File: config.mk
export PLATFORM = asap7
export DESIGN_NAME = insn_fetch
export DESIGN_NICKNAME = d
export VERILOG_FILES = /design/src/rtl/insn_fetch.sv
export SDC_FILE = /design/constraint.sdc
export NUM_CORES = 1
export LEC_CHECK = 0
export BUFFER_PORTS_ARGS = -buffer_cell BUFx2_ASAP7_75t_R
export CAP_MARGIN = 5
export CORE_AREA = 2.5 2.5 16.2 16.4
export CORNER = BC
export CTS_BUF_LIST = BUFx8_ASAP7_75t_R
export CTS_CLUSTER_SIZE = 12
export DETAILED_ROUTE_END_ITERATION = 10
export DIE_AREA = 0 0 18.7 18.9
export PLACE_DENSITY = 0.79
export SYNTH_ARGS = -nofsm -noshare
export SYNTH_HDL_FRONTEND = slang
export SYNTH_SLANG_ARGS = --single-unit
File: constraint.sdc
# times in ps, capacitances in fF
create_clock -name i_clk -period 222 [get_ports i_clk]
set_clock_uncertainty 15 [all_clocks]
set_input_delay 0 -clock i_clk [delete_from_list [all_inputs] [get_ports i_clk]]
set_output_delay 0 -clock i_clk [all_outputs]
set_load 1 [all_outputs]
File: src/rtl/insn_fetch.sv
// Instruction fetch unit: owns the PC, issues one word read at a time on a req/ack
// port and hands each fetched word to the decoder over a valid/ready handshake.
module insn_fetch #(
  parameter int unsigned       ADDR_W   = 32,
  parameter logic [ADDR_W-1:0] RESET_PC = '0
) (
  input  logic              i_clk,
  input  logic              i_rst_n,
  // memory read port
  output logic              o_mem_req,
  output logic [ADDR_W-1:0] o_mem_addr,
  input  logic              i_mem_ack,
  input  logic [31:0]       i_mem_rdata,
  input  logic              i_mem_err,
  // decoder side
  output logic [31:0]       o_insn,
  output logic [ADDR_W-1:0] o_insn_pc,
  output logic              o_insn_valid,
  input  logic              i_insn_ready,
  // control
  input  logic              i_redirect,
  input  logic [ADDR_W-1:0] i_redirect_pc,
  input  logic              i_halt,
  output logic              o_halted,
  output logic              o_fault,
  // debug view of the FSM
  output logic [2:0]        o_dbg_state
);

  // Handshakes: a word moves to the decoder on an edge where o_insn_valid and
  // i_insn_ready are both 1; o_insn/o_insn_pc never change while valid is held.
  // A read completes on an edge where o_mem_req and i_mem_ack are both 1;
  // o_mem_req/o_mem_addr never change until that edge.
  typedef enum logic [2:0] {
    S_FETCH = 3'd0,
    S_HOLD  = 3'd1,
    S_DRAIN = 3'd2,
    S_HALT  = 3'd3,
    S_FAULT = 3'd4
  } state_e;

  localparam logic [ADDR_W-1:0] RESET_PC_ALIGNED = {RESET_PC[ADDR_W-1:2], 2'b00};
  localparam logic [ADDR_W-1:0] PC_STEP          = ADDR_W'(4);

  state_e            state_q, state_d;
  logic [ADDR_W-1:0] pc_q, pc_d;
  logic [ADDR_W-1:0] addr_q, addr_d;
  logic              req_q, req_d;
  logic [31:0]       insn_q, insn_d;
  logic [ADDR_W-1:0] insn_pc_q, insn_pc_d;
  logic              valid_q, valid_d;
  logic              halted_q, halted_d;
  logic              fault_q, fault_d;
  logic              halt_pend_q, halt_pend_d;

  logic              take_halt;
  logic              take_redirect;
  logic              req_pending;
  logic [ADDR_W-1:0] redirect_pc_aligned;
  logic              unused_redirect_lsb;

  assign redirect_pc_aligned = {i_redirect_pc[ADDR_W-1:2], 2'b00};
  assign unused_redirect_lsb = ^i_redirect_pc[1:0];

  // Halt is only honoured while actively fetching; it beats a same-cycle redirect.
  assign take_halt     = i_halt && ((state_q == S_FETCH) || (state_q == S_HOLD));
  assign take_redirect = i_redirect && !take_halt;
  assign req_pending   = req_q && !i_mem_ack;

  always_comb begin
    state_d     = state_q;
    pc_d        = pc_q;
    addr_d      = addr_q;
    req_d       = req_q;
    insn_d      = insn_q;
    insn_pc_d   = insn_pc_q;
    valid_d     = valid_q;
    halted_d    = halted_q;
    fault_d     = fault_q;
    halt_pend_d = halt_pend_q;

    if (take_halt) begin
      valid_d  = 1'b0;
      halted_d = 1'b0;
      if (req_pending) begin
        state_d     = S_DRAIN;
        halt_pend_d = 1'b1;
      end else begin
        req_d    = 1'b0;
        halted_d = 1'b1;
        state_d  = S_HALT;
      end
    end else if (take_redirect) begin
      pc_d        = redirect_pc_aligned;
      valid_d     = 1'b0;
      fault_d     = 1'b0;
      halt_pend_d = 1'b0;
      halted_d    = 1'b0;
      if (req_pending) begin
        state_d = S_DRAIN;
      end else begin
        req_d   = 1'b0;
        state_d = S_FETCH;
      end
    end else begin
      case (state_q)
        S_FETCH: begin
          if (!req_q) begin
            req_d  = 1'b1;
            addr_d = pc_q;
          end else if (i_mem_ack) begin
            req_d = 1'b0;
            if (i_mem_err) begin
              fault_d = 1'b1;
              state_d = S_FAULT;
            end else begin
              insn_d    = i_mem_rdata;
              insn_pc_d = addr_q;
              valid_d   = 1'b1;
              state_d   = S_HOLD;
            end
          end
        end
        S_HOLD: begin
          if (i_insn_ready) begin
            valid_d = 1'b0;
            pc_d    = pc_q + PC_STEP;
            state_d = S_FETCH;
          end
        end
        S_DRAIN: begin
          // The stale read's data and error status are thrown away.
          if (i_mem_ack) begin
            req_d = 1'b0;
            if (halt_pend_q) begin
              halt_pend_d = 1'b0;
              halted_d    = 1'b1;
              state_d     = S_HALT;
            end else begin
              state_d = S_FETCH;
            end
          end
        end
        S_HALT, S_FAULT: begin
          req_d   = 1'b0;
          valid_d = 1'b0;
        end
        default: begin
          req_d   = 1'b0;
          valid_d = 1'b0;
          state_d = S_FETCH;
        end
      endcase
    end
  end

  always_ff @(posedge i_clk or negedge i_rst_n) begin
    if (!i_rst_n) begin
      state_q     <= S_FETCH;
      pc_q        <= RESET_PC_ALIGNED;
      addr_q      <= RESET_PC_ALIGNED;
      req_q       <= 1'b0;
      insn_q      <= '0;
      insn_pc_q   <= '0;
      valid_q     <= 1'b0;
      halted_q    <= 1'b0;
      fault_q     <= 1'b0;
      halt_pend_q <= 1'b0;
    end else begin
      state_q     <= state_d;
      pc_q        <= pc_d;
      addr_q      <= addr_d;
      req_q       <= req_d;
      insn_q      <= insn_d;
      insn_pc_q   <= insn_pc_d;
      valid_q     <= valid_d;
      halted_q    <= halted_d;
      fault_q     <= fault_d;
      halt_pend_q <= halt_pend_d;
    end
  end

  assign o_mem_req    = req_q;
  assign o_mem_addr   = addr_q;
  assign o_insn       = insn_q;
  assign o_insn_pc    = insn_pc_q;
  assign o_insn_valid = valid_q;
  assign o_halted     = halted_q;
  assign o_fault      = fault_q;
  assign o_dbg_state  = state_q;

endmodule

== Word level (Yosys, flattened, before mapping) ==
Index checks and enable logic that the tools add are counted.

* Word-level logic and storage cells: 97
* Bits of input ports: 71
* Bits in registers: 136

* Mux-type cells: 43
* Reduce and logical (&&, ||, !) cells: 26
* Bitwise gates (word level): 4
* Equality and inequality tests: 13
* Add/sub/neg operators: 1

{| class="wikitable"
|+ Operators by type and width
! cell !! number
|-
| $mux W32 || 3
|-
| $add A32 B3 Y32 const B || 1
|-
| $mux W1 || 28
|-
| $mux W3 || 7
|-
| $ne A4 B4 Y1 const B || 5
|-
| $reduce_and A5 Y1 || 3
|-
| $pmux W3 S4 || 1
|-
| $reduce_bool A2 Y1 || 6
|-
| $ne A3 B3 Y1 const B || 3
|-
| $reduce_and A3 Y1 || 3
|-
| $reduce_bool A3 Y1 || 3
|-
| $eq A3 B2 Y1 const B || 2
|-
| $pmux W1 S3 || 2
|-
| $reduce_and A6 Y1 || 1
|-
| $mux W2 || 2
|-
| $not A1 Y1 || 4
|-
| $reduce_and A4 Y1 || 1
|-
| $eq A3 B1 Y1 const B || 1
|-
| $eq A3 B3 Y1 const B || 1
|-
| $logic_and A1 B1 Y1 || 3
|-
| $logic_not A3 Y1 || 1
|-
| $logic_not A1 Y1 || 2
|-
| $ne A2 B1 Y1 const B || 1
|-
| $reduce_and A2 Y1 || 1
|-
| 2 further kinds || 2
|}

== Depth between registers and ports, before layout ==
Gate-level depths: netlist of run 1.

* Depth after elaboration: 7
* Gate-level depth with buffers: 8
* Gate-level depth less buffers: 5

== Worst setup path after synthesis of run 1 ==
No wires, ideal clock.

* Path type: register to register
* Start point: register pc_q[7]
* End point: register pc_q[23]
* Path slack: -12.0 ps
* Period minus slack after synthesis: 234.0 ps
* Data arrival time: 204.2 ps
* Stages on the path, launching flop included: 6
* Cell sequence: DFFASRHQNx1 -> OR4x1 -> OR3x2 -> OR5x1 -> XOR2x2 -> AO21x1

* Word-level cells in the longest chain between the ends: 4

{| class="wikitable"
|+ RTL lines
! item !! line !! text
|-
| start: declaration || 46 || <nowiki>logic [ADDR_W-1:0] pc_q, pc_d;</nowiki>
|-
| start signal: assignment || 171 || <nowiki>pc_q <= pc_d;</nowiki>
|-
| $add A32 B3 Y32 || 127 || <nowiki>pc_d = pc_q + PC_STEP;</nowiki>
|-
| $mux W32 || 125 || <nowiki>if (i_insn_ready) begin</nowiki>
|-
| $mux W32 || 106 || <nowiki>case (state_q)</nowiki>
|-
| $mux W32 || 93 || <nowiki>end else if (take_redirect) begin</nowiki>
|}

No other way between the ends. The select of a mux whose other input is x is not followed.
A chain may end at the register's enable or synchronous reset.

== Worst setup path in the final report of run 1 ==
* Start point: register state_q[1], in the netlist o_dbg_state[1]
* End point: register insn_pc_q[22], in the netlist o_insn_pc[22]

* Word-level cells in the longest chain between the ends: 7

{| class="wikitable"
|+ RTL lines
! item !! line !! text
|-
| start: declaration || 45 || <nowiki>state_e state_q, state_d;</nowiki>
|-
| start signal: assignment || 170 || <nowiki>state_q <= state_d;</nowiki>
|-
| $eq A3 B1 Y1 or $logic_not A3 Y1 (tied branches) || 66, 106 ||
|-
| $logic_or A1 B1 Y1 || 66 || <nowiki>assign take_halt = i_halt && ((state_q == S_FETCH) || (state_q == S_HOLD));</nowiki>
|-
| $logic_and A1 B1 Y1 || 66 ||
|-
| $logic_not A1 Y1 || 67 || <nowiki>assign take_redirect = i_redirect && !take_halt;</nowiki>
|-
| $logic_and A1 B1 Y1 || 67 ||
|-
| $not A1 Y1 (no line) || -- ||
|-
| $reduce_and A6 Y1 (no line) * || -- ||
|-
| end signal: assignment || 175 || <nowiki>insn_pc_q <= insn_pc_d;</nowiki>
|-
| end: declaration || 50 || <nowiki>logic [ADDR_W-1:0] insn_pc_q, insn_pc_d;</nowiki>
|}

Every way passes the cells marked *; elsewhere a longest branch is shown, timed or not.

==> results.sh, run 1 <==
export IMPL_status="finished with violations"
export IMPL_failed_checks="negative setup slack"
export IMPL_p_leak_nw=78.6
export IMPL_dr_total_vias=9024
export IMPL_r2r_start="o_dbg_state[1]"
export IMPL_ys_flop_type="DFFASRHQNx1"
export IMPL_critPathLaunchType="register"
export IMPL_die_y_um=18.9
export IMPL_hp_start="i_mem_rdata[30]"
export IMPL_synthesis_area_um2=94.2
export IMPL_port_buffers=167
export IMPL_final_util=0.789
export IMPL_rows=50
export IMPL_hold_depth=6
export IMPL_routed_wirelength_um=3160
export IMPL_fin_crit_sh=1.04
export IMPL_fin_ws_ps=-8.63
export IMPL_layout_drive_gt1_share=0.544
export IMPL_dp_hpwl_um=1860
export IMPL_clk_pin_slew_ps=14
export IMPL_endpoint_kind="register"
export IMPL_worstPathArrival_ps=248
export IMPL_synthTopCellsByArea="DFFASRHQNx1, OA21x2, AO21x1"
export IMPL_clock_root_buffer="BUFx8"
export IMPL_ios=174
export IMPL_m2_usage=0.188
export IMPL_gr_total_overflow=0
export IMPL_max_vdd_ir_drop_mv=8.26
export IMPL_report_final_slew_viol_count=0
export IMPL_synth_top_area_share=0.523
export IMPL_post_drt_wl_per_cell_um=2.26
export IMPL_worstPathMaxFanout=12
export IMPL_cts_tree="done"
export IMPL_dieArea_um2=353
export IMPL_critPathRequiredTime_ps=240
export IMPL_nNetsFinal=1355
export IMPL_syn_inst=648
export IMPL_regToRegSetupSlack_ps=-9
export IMPL_reg2reg_to="o_insn_pc[22]"
export IMPL_seq_area_frac_synth=0.523
export IMPL_rsz0062_at_grt="yes"
export IMPL_first_pass_iters=4
export IMPL_fin_crit_ps=231
export IMPL_synth_seq_cells=130
export IMPL_syn_avg_cell_area_um2=0.145
export IMPL_cts_sinks=130
export IMPL_top_usage_layer="M3"
export IMPL_num_antenna_cells=0
export IMPL_clkLatencyLatePin_ps=48
export IMPL_maxSlewHeadroom=0.650
export IMPL_grt_pass1_wl_um=4260
export IMPL_grtUsageTotal=0.0949
export IMPL_use_m3=0.210
export IMPL_initial_core_util=0.511
export IMPL_tritoncts_num_buffers=17
export IMPL_holdCritPathClass="primary input to register"
export IMPL_cap_violations=0
export IMPL_coreArea_um2=184
export IMPL_via_per_inst=6.46
export IMPL_ctsLongestPathBuffers=2
export IMPL_synth_cell_types=33
export IMPL_holdPathEnd="o_insn[30]"
export IMPL_fmax_mhz=4340
export IMPL_syn_to_final_growth_pct=54.4
export IMPL_drtAntennaViolNets=0
export IMPL_finalSetupViolCount=63
export IMPL_async_flop_share=1.00
export IMPL_grt_pass1_vias=7918
export IMPL_yosysTopAreaCell="DFFASRHQNx1"
export IMPL_hold_viol=0
export IMPL_yosysWarnings=1
export IMPL_p_total_w=0.00438
export IMPL_tns_ps=-296
export IMPL_cts_max_level=4
export IMPL_dr_first_iter_drc_count=275
export IMPL_reg2reg_depth=8
export IMPL_gp_congestion=0.560
export IMPL_tightest_slew_ps=112
export IMPL_power_density_mw_per_mm2=30100
export IMPL_drc_errors=0
export IMPL_grt_max_degree=36
export IMPL_m4_usage=0.0303
export IMPL_crit_type="register to register"
export IMPL_dieWidth_um=18.7
final cells by class:
cell class	count	area, um2
Clock inverter	12	0.816
Timing Repair Buffer	525	40.9
Clock buffer	19	3.32
Tap cell	100	2.92
Sequential cell	130	49.3
Fill cell	710	38.9
Inverter	105	4.59
Tie cell	134	5.86
Multi-Input combinational cell	371	37.8
registers in the layout (all words and copies together) (netlist names):
name,cells
halt_pend_q,1
o_dbg_state,3
o_fault,1
o_halted,1
o_insn,32
o_insn_pc,30
o_insn_valid,1
o_mem_addr,30
o_mem_req,1
pc_q,30
cells by family (layout without fill, tap and decap cells):
| family | Yosys count | count (layout) | synth area share |
|---|---|---|---|
| AND/OR/NAND/NOR | 202 | 202 | 0.200 |
| XOR/XNOR | 21 | 21 | 0.0357 |
| buffers and inverters | 145 | 661 | 0.0822 |
| flip-flops | 130 | 130 | 0.523 |
| AO/OA/AOI/OAI | 148 | 148 | 0.158 |
| other | 2 | 134 | 0.000929 |
how the worst max path moves through the flow:
stage                        start       endpoint  slack, ps  depth (start not counted)
floorplan                  pc_q[4]       pc_q[23]        -10                          5
global placement           pc_q[6]       pc_q[18]         -3                          6
detailed placement         pc_q[6]       pc_q[18]         -5                          6
CTS                        pc_q[2]       pc_q[23]         -3                          5
global route        o_dbg_state[1]  o_insn_pc[22]        -11                          8
finish              o_dbg_state[1]  o_insn_pc[22]         -9                          8
per-layer routing:
metal	routed length (um)	part of all wire	vias up
M4	414	0.13	163
M7	0	0	-
M2	894	0.28	4769
M5	159	0.050	2
M3	1690	0.53	851
M6	0	0	0
M1	-	-	3239
synth_stat cells, drive strengths merged (3+ instances only):
library cell	n
AO21	64
NOR2	5
BUF	40
OR4	22
OA21	65
OAI21	7
OR5	10
INV	105
NAND2	64
OR3	17
AND2	36
NAND3	6
OR2	10
DFFASRHQN	130
AND3	29
XOR2	19
AND4	3
AO22	3
per-stage QoR:
step	hold slack, ps	std cells	setup slack (ps)	cell area (um2)
3_5_place_dp	-5.72	1074	-5.27	119
4_1_cts	-15.0	1336	-3.08	140
2_1_floorplan	-31.9	780	-9.63	100
3_3_place_gp	-5.92	1074	-2.81	119
6_report	1.00	1396	-8.63	145
5_1_grt	-1.74	1396	-10.8	145
placed cells by master (no fill, tap or decap), types with 2 or more instances in the layout:
cell,n
OR3x2,3
XOR2x2,19
BUFx6f,17
NAND3x1,5
INVx2,3
OR4x1,20
INVx4,3
INVx3,4
DFFASRHQNx1,130
BUFx2,442
AND4x2,2
BUFx8,19
TIELOx1,4
BUFx3,62
OR5x1,10
OR4x2,2
BUFx12f,2
NOR2x1,2
BUFx4f,2
OR2x2,10
XNOR2x2,2
NAND2x1,59
NOR2x2,3
INVx1,107
OR3x1,14
AO21x1,64
AND3x1,28
OA21x2,65
TIEHIx1,130
NAND2x2,5
AO22x1,3
AO32x1,2
AOI221x1,2
OAI21x1,7
AND2x2,36
timing repair:
action,CTS,global route
gates resized for setup,2,18
setup endpoints to repair,61,101
hold buffers,223,52
setup buffers,7,7
pin swaps,10,14
endpoints found under the hold margin,200,41
gates cloned,1,2
report_power, final:
part / switching (W) / leakage (nW) / internal (W)
sequential: 0.000218 / 14.9 / 0.00137
clock: 0.000356 / 3.41 / 0.000407
combinational: 0.000940 / 60.3 / 0.00109
critical path: stages, from the launching register on:
cell and delay (ps):
DFFASRHQNx1 50, BUFx3 22, NAND3x1 22, INVx1 13, AND4x2 18, BUFx6f 16
BUFx3 24, NAND2x1 12, OA21x2 17
(Power assumes the default switching activity.)
==> inputs of run 2 (changes only) <==
- HOLD_SLACK_MARGIN: unset -> 6.0
==> run 2 against run 1 <==
Die area did not move. Hold slack improved by 4.9 ps. Worst setup slack got worse by 0.57 ps. Routed wire length rose by 0.89%. First-iteration DRC count fell by 25%. Clock power barely moved. The flow still finishes with violations (negative setup slack). Global-route usage fell by 0.13 points. Via count rose by 1.2%. Utilization rose by 0.54 points. Power rose by 0.37%.
==> results.sh, run 2 (same netlist as run 1, synthesis figures left out) <==
export IMPL_status="finished with violations"
export IMPL_failed_checks="negative setup slack"
export IMPL_nNetsFinal=1373
export IMPL_worstPathArrival_ps=249
export IMPL_critPathRequiredTime_ps=240
export IMPL_tightest_slew_ps=115
export IMPL_cts_tree="done"
export IMPL_report_final_slew_viol_count=0
export IMPL_drc_errors=0
export IMPL_final_cell_mix="BUFx2, DFFASRHQNx1, TIEHIx1, INVx1, OA21x2"
export IMPL_rsz0062_at_grt="yes"
export IMPL_fin_crit_sh=1.04
export IMPL_first_pass_iters=4
export IMPL_maxSlewHeadroom=0.641
export IMPL_tritoncts_num_buffers=17
export IMPL_dieArea_um2=353
export IMPL_cts_sinks=130
export IMPL_drtAntennaViolNets=0
export IMPL_dp_cells=1074
export IMPL_crit_family="simple AND/OR/NAND/NOR gates"
export IMPL_via_per_inst=6.46
export IMPL_hold_viol=0
export IMPL_gr_total_overflow=0
export IMPL_initial_core_util=0.511
export IMPL_tns_ps=-299
export IMPL_fin_ws_ps=-9.19
export IMPL_cts_max_level=4
export IMPL_worstPathMaxFanout=9
export IMPL_max_vdd_ir_drop_mv=8.79
export IMPL_cap_violations=0
export IMPL_fmax_mhz=4330
export IMPL_p_total_w=0.00440
export IMPL_seq_area_um2=49.3
export IMPL_layout_cells_most_common="BUFx2"
export IMPL_critPathMaxStageDelay_ps=45
export IMPL_path_cells="OR5x1, OR3x2, OR5x1, XOR2x2, AO21x1"
export IMPL_dr_first_iter_drc_count=205
export IMPL_holdCritPathClass="primary input to register"
export IMPL_finalInstanceArea_um2=146
export IMPL_dr_total_vias=9129
export IMPL_crit_type="register to register"
export IMPL_multi_input_area_um2=37.6
export IMPL_clk_pin_slew_ps=13
export IMPL_largest_register_ff_count=32
export IMPL_p_leak_nw=79.0
export IMPL_die_y_um=18.9
export IMPL_ctsLongestPathBuffers=2
export IMPL_ios=174
export IMPL_critPathLaunchType="register"
export IMPL_routed_wirelength_um=3190
export IMPL_port_buffers=167
export IMPL_final_cells=1414
export IMPL_cpMostUsedCell="OR5x1"
export IMPL_coreArea_um2=184
export IMPL_layout_drive_gt1_share=0.548
export IMPL_grt_pass1_wl_um=4230
export IMPL_gp_congestion=0.560
export IMPL_finalSetupViolCount=66
export IMPL_slowest_stage="OR5x1"
export IMPL_grtUsageTotal=0.0936
export IMPL_path_buf_inv=0
export IMPL_n_fill_cell=690
export IMPL_rows=50
export IMPL_place_area_um2=119
export IMPL_dp_hpwl_um=1860
export IMPL_grt_max_degree=36
export IMPL_clock_root_buffer="BUFx8"
export IMPL_post_drt_wl_per_cell_um=2.25
export IMPL_fin_crit_ps=231
export IMPL_syn_to_final_growth_pct=55.5
export IMPL_power_density_mw_per_mm2=30000
export IMPL_grt_pass1_vias=7929
export IMPL_num_antenna_cells=0
export IMPL_dieWidth_um=18.7
export IMPL_endpoint_kind="register"
export IMPL_clkLatencyLatePin_ps=48
[run 2: worst min-delay path, stage by stage]
cell,delay [ps]
BUFx2,10
BUFx2,12
BUFx2,12
BUFx2,12
AND3x1,10
BUFx2,12
AO21x1,12
[run 2: layout make-up]
type / count / share of cell area
Sequential cell: 130 / 0.336
Timing Repair Buffer: 542 / 0.287
Multi-Input combinational cell: 372 / 0.257
Tie cell: 134 / 0.0400
Inverter: 105 / 0.0314
Clock buffer: 19 / 0.0227
Tap cell: 100 / 0.0199
Clock inverter: 12 / 0.00557
[run 2: worst paths after layout]
| check | start | end | slack [ps] | cells past startpoint |
|---|---|---|---|---|
| max | pc_q[6] | pc_q[26] | -9 | 5 |
| min | i_redirect_pc[19] | pc_q[19] | 6 | 7 |
| max reg2reg | pc_q[6] | pc_q[26] | -9 | 5 |
| min reg2reg | o_mem_addr[21] | o_insn_pc[21] | 30 | 2 |
| max in group asynchronous | i_rst_n | pc_q[15] | 101 | 7 |
| min in group asynchronous | i_rst_n | o_insn[11] | 7 | 6 |
[run 2: timing repair]
item | 4_1_cts | 5_1_grt
setup buffers | 7 | 7
hold endpoints to repair | 200 | 43
hold buffers | 223 | 64
setup endpoints to repair | 61 | 101
pin swaps | 10 | 17
resized for setup | 2 | 19
gates cloned | 1 | 7
[run 2: layer usage]
metal | share of wire | track usage | up-vias | wire (um)
M1 | - | - | 3276 | -
M2 | 0.28 | 0.189 | 4793 | 894
M3 | 0.53 | 0.204 | 894 | 1690
M4 | 0.14 | 0.0295 | 164 | 431
M5 | 0.053 | 0.0305 | 2 | 168
M6 | 0 | 0 | 0 | 0
M7 | 0 | 0 | - | 0
[run 2: power breakdown]
| part | switching (W) | total (W) | internal [W] |
|---|---|---|---|
| logic | 0.000943 | 0.00205 | 0.00110 |
| clock network | 0.000357 | 0.000764 | 0.000407 |
| registers | 0.000215 | 0.00159 | 0.00137 |
| total | 0.00151 | 0.00440 | 0.00288 |
[run 2: through the flow]
stage          worst slack [ps]  hold slack (ps)   util
2_1_floorplan             -9.63            -31.9      -
3_3_place_gp              -2.81            -5.92  0.644
3_5_place_dp              -5.27            -5.72  0.644
4_1_cts                   -3.08            -15.1  0.759
5_1_grt                   -12.0             6.15  0.794
6_report                  -9.19             5.86  0.794
==> inputs of run 3 (changes only) <==
--- a/config.mk
+++ b/config.mk
@@ -16,3 +16,3 @@
 export HOLD_SLACK_MARGIN = 6.0
-export PLACE_DENSITY = 0.79
+export PLACE_DENSITY = 0.87
 export SYNTH_ARGS = -nofsm -noshare
==> constraint.sdc (replaced) <==
# times in ps, capacitances in fF
create_clock -name i_clk -period 222 [get_ports i_clk]
set_clock_uncertainty 15 [all_clocks]
set_input_delay 44.4 -clock i_clk [delete_from_list [all_inputs] [get_ports i_clk]]
set_output_delay 44.4 -clock i_clk [all_outputs]
set_load 1 [all_outputs]
==> run 3 against run 2 <==
Power decreased by 4.0%. Final cell count is 16% lower. Sequential power barely moved. Flip-flop and latch count did not move. Hold slack improved by 2.2 ps. Clock power is 4.1% higher. Combinational power down 9%. Critical path depth rose by 1. Largest power group unchanged. Register-to-register slack better by 2 ps. Die area is the same. The flow still finishes with violations (negative setup slack). First-iteration DRC count down 19%.
==> results.sh, run 3 (same netlist as run 1, synthesis figures left out) <==
export IMPL_status="finished with violations"
export IMPL_failed_checks="negative setup slack"
export IMPL_layout_cells_most_common="BUFx2"
export IMPL_final_cells=1185
export IMPL_via_per_inst=6.32
export IMPL_fin_crit_ps=229
export IMPL_critPathMaxStageDelay_ps=42
export IMPL_power_density_mw_per_mm2=32300
export IMPL_nNetsFinal=1143
export IMPL_seqPwrFrac=0.372
export IMPL_swShare=0.336
export IMPL_hold_depth=3
export IMPL_path_cells="OR5x1, BUFx3, OR4x1, OR4x1, XOR2x2, AO21x1"
export IMPL_layout_drive_gt1_share=0.455
export IMPL_ctsLongestPathBuffers=2
export IMPL_fmax_mhz=4360
export IMPL_grt_pass1_wl_um=3590
export IMPL_critPathLaunchType="register"
export IMPL_worstPathArrival_ps=248
export IMPL_fin_ws_ps=-7.10
export IMPL_maxSlewHeadroom=0.798
export IMPL_drtAntennaViolNets=0
export IMPL_tightest_slew_ps=64.7
export IMPL_crit_family="simple AND/OR/NAND/NOR gates"
export IMPL_max_vdd_ir_drop_mv=9.35
export IMPL_path_buf_inv=1
export IMPL_num_antenna_cells=0
export IMPL_fin_crit_sh=1.03
export IMPL_worstPathMaxFanout=3
export IMPL_p_total_w=0.00422
export IMPL_syn_to_final_growth_pct=38.6
export IMPL_routed_wirelength_um=2400
export IMPL_report_final_slew_viol_count=0
export IMPL_reg2reg_depth=6
export IMPL_largest_register_ff_count=32
export IMPL_net_switching_power_w=0.00142
export IMPL_first_pass_iters=4
export IMPL_port_buffers=167
export IMPL_holdCritPathClass="primary input to register"
export IMPL_crit_type="register to register"
export IMPL_cap_violations=0
export IMPL_dr_first_iter_drc_count=167
export IMPL_cts_max_level=4
export IMPL_dieArea_um2=353
export IMPL_rsz0062_at_grt="yes"
export IMPL_die_y_um=18.9
export IMPL_hold_ws_ps=8.03
export IMPL_cts_sinks=130
export IMPL_dp_hpwl_um=1820
export IMPL_hold_viol=0
export IMPL_gp_congestion=0.561
export IMPL_power_frac_comb=0.440
export IMPL_finalSetupViolCount=33
export IMPL_post_drt_wl_per_cell_um=2.02
export IMPL_ios=174
export IMPL_initial_core_util=0.511
export IMPL_crit_cells=6
export IMPL_grt_max_degree=27
export IMPL_cpMostUsedCell="OR4x1"
export IMPL_tritoncts_num_buffers=17
export IMPL_dp_cells=1070
export IMPL_endpoint_kind="register"
export IMPL_gr_total_overflow=0
export IMPL_final_cell_mix="BUFx2, DFFASRHQNx1, TIEHIx1, INVx1, OA21x2"
export IMPL_dieWidth_um=18.7
export IMPL_p_leak_nw=69.6
export IMPL_critPathRequiredTime_ps=241
export IMPL_grtUsageTotal=0.0794
export IMPL_dr_total_vias=7488
export IMPL_clock_root_buffer="BUFx8"
export IMPL_clk_pin_slew_ps=11
export IMPL_p_int_w=0.00281
export IMPL_grt_pass1_vias=6799
export IMPL_clkLatencyLatePin_ps=49
export IMPL_cts_tree="done"
export IMPL_slowest_stage="OR5x1"
export IMPL_coreArea_um2=184
export IMPL_rows=50
export IMPL_drc_errors=0
export IMPL_p_clk_frac=0.188
export IMPL_tns_ps=-96.3
-- run 3: cell count changes in the layout (fill, tap and decap cells not counted), sizes merged --
| cell | delta |
|---|---|
| BUF | -228 |
| NOR2 | -1 |
-- run 3: final timing paths --
check	start	endpoint	slack, ps
min in group asynchronous	i_rst_n	o_halted	10
worst max register to register	pc_q[6]	pc_q[18]	-7
worst min register to register	halt_pend_q	halt_pend_q	26
max in group asynchronous	i_rst_n	o_insn_pc[31]	129
worst max-delay path	pc_q[6]	pc_q[18]	-7
worst min-delay path	i_redirect_pc[4]	pc_q[4]	8
-- run 3: power by group through the flow --
stage | Sequential [W] | Clock (W) | Combinational (W)
finish | 0.00157 | 0.000795 | 0.00186
global route | 0.00159 | 0.000829 | 0.00195
CTS | 0.00157 | 0.000798 | 0.00184
detailed placement | 0.00159 | 0 | 0.00178
global placement | 0.00158 | 0 | 0.00176
floorplan | 0.00160 | 0 | 0.00108
-- run 3: layer usage --
| layer | up-vias | track usage | routed length, um |
|---|---|---|---|
| M3 | 607 | 0.165 | 1200 |
| M7 | - | 0 | 0 |
| M6 | 0 | 0 | 0 |
| M5 | 2 | 0.0272 | 120 |
| M4 | 132 | 0.0295 | 327 |
| M1 | 2816 | - | - |
| M2 | 3931 | 0.165 | 752 |
-- run 3: worst register-to-register path: stages (launching register included) --
cell and delay [ps]:
DFFASRHQNx1 42, OR5x1 42, BUFx3 19, OR4x1 30, OR4x1 28, XOR2x2 25, AO21x1 14
-- run 3: final cells by class --
type / instances / area [um2]
clock buffer: 20 / 3.50
sequential: 130 / 49.3
clock inverter: 12 / 0.977
multi-input combinational: 371 / 37.7
tie: 134 / 5.86
timing repair buffer: 313 / 25.7
tap: 100 / 2.92
inverter: 105 / 4.62
fill: 823 / 53.9
-- run 3: timing repair --
item / in CTS / in global routing
setup buffers: 9 / 4
gates resized for setup: 5 / 24
gates cloned: 2 / 2
pin swaps: 11 / 8
setup endpoints to repair: 93 / 86
hold buffers: 62 / 4
endpoints found under the hold margin: 86 / 4
-- run 3: metrics by stage --
stage                     utilization  setup slack [ps]  cell area [um2]
after CTS                       0.698             -5.25              129
after global placement          0.642             -7.74              118
after detailed placement        0.642             -9.13              118
after floorplan                     -             -9.63              100
after global routing            0.708             -8.43              131
final                           0.708             -7.10              131
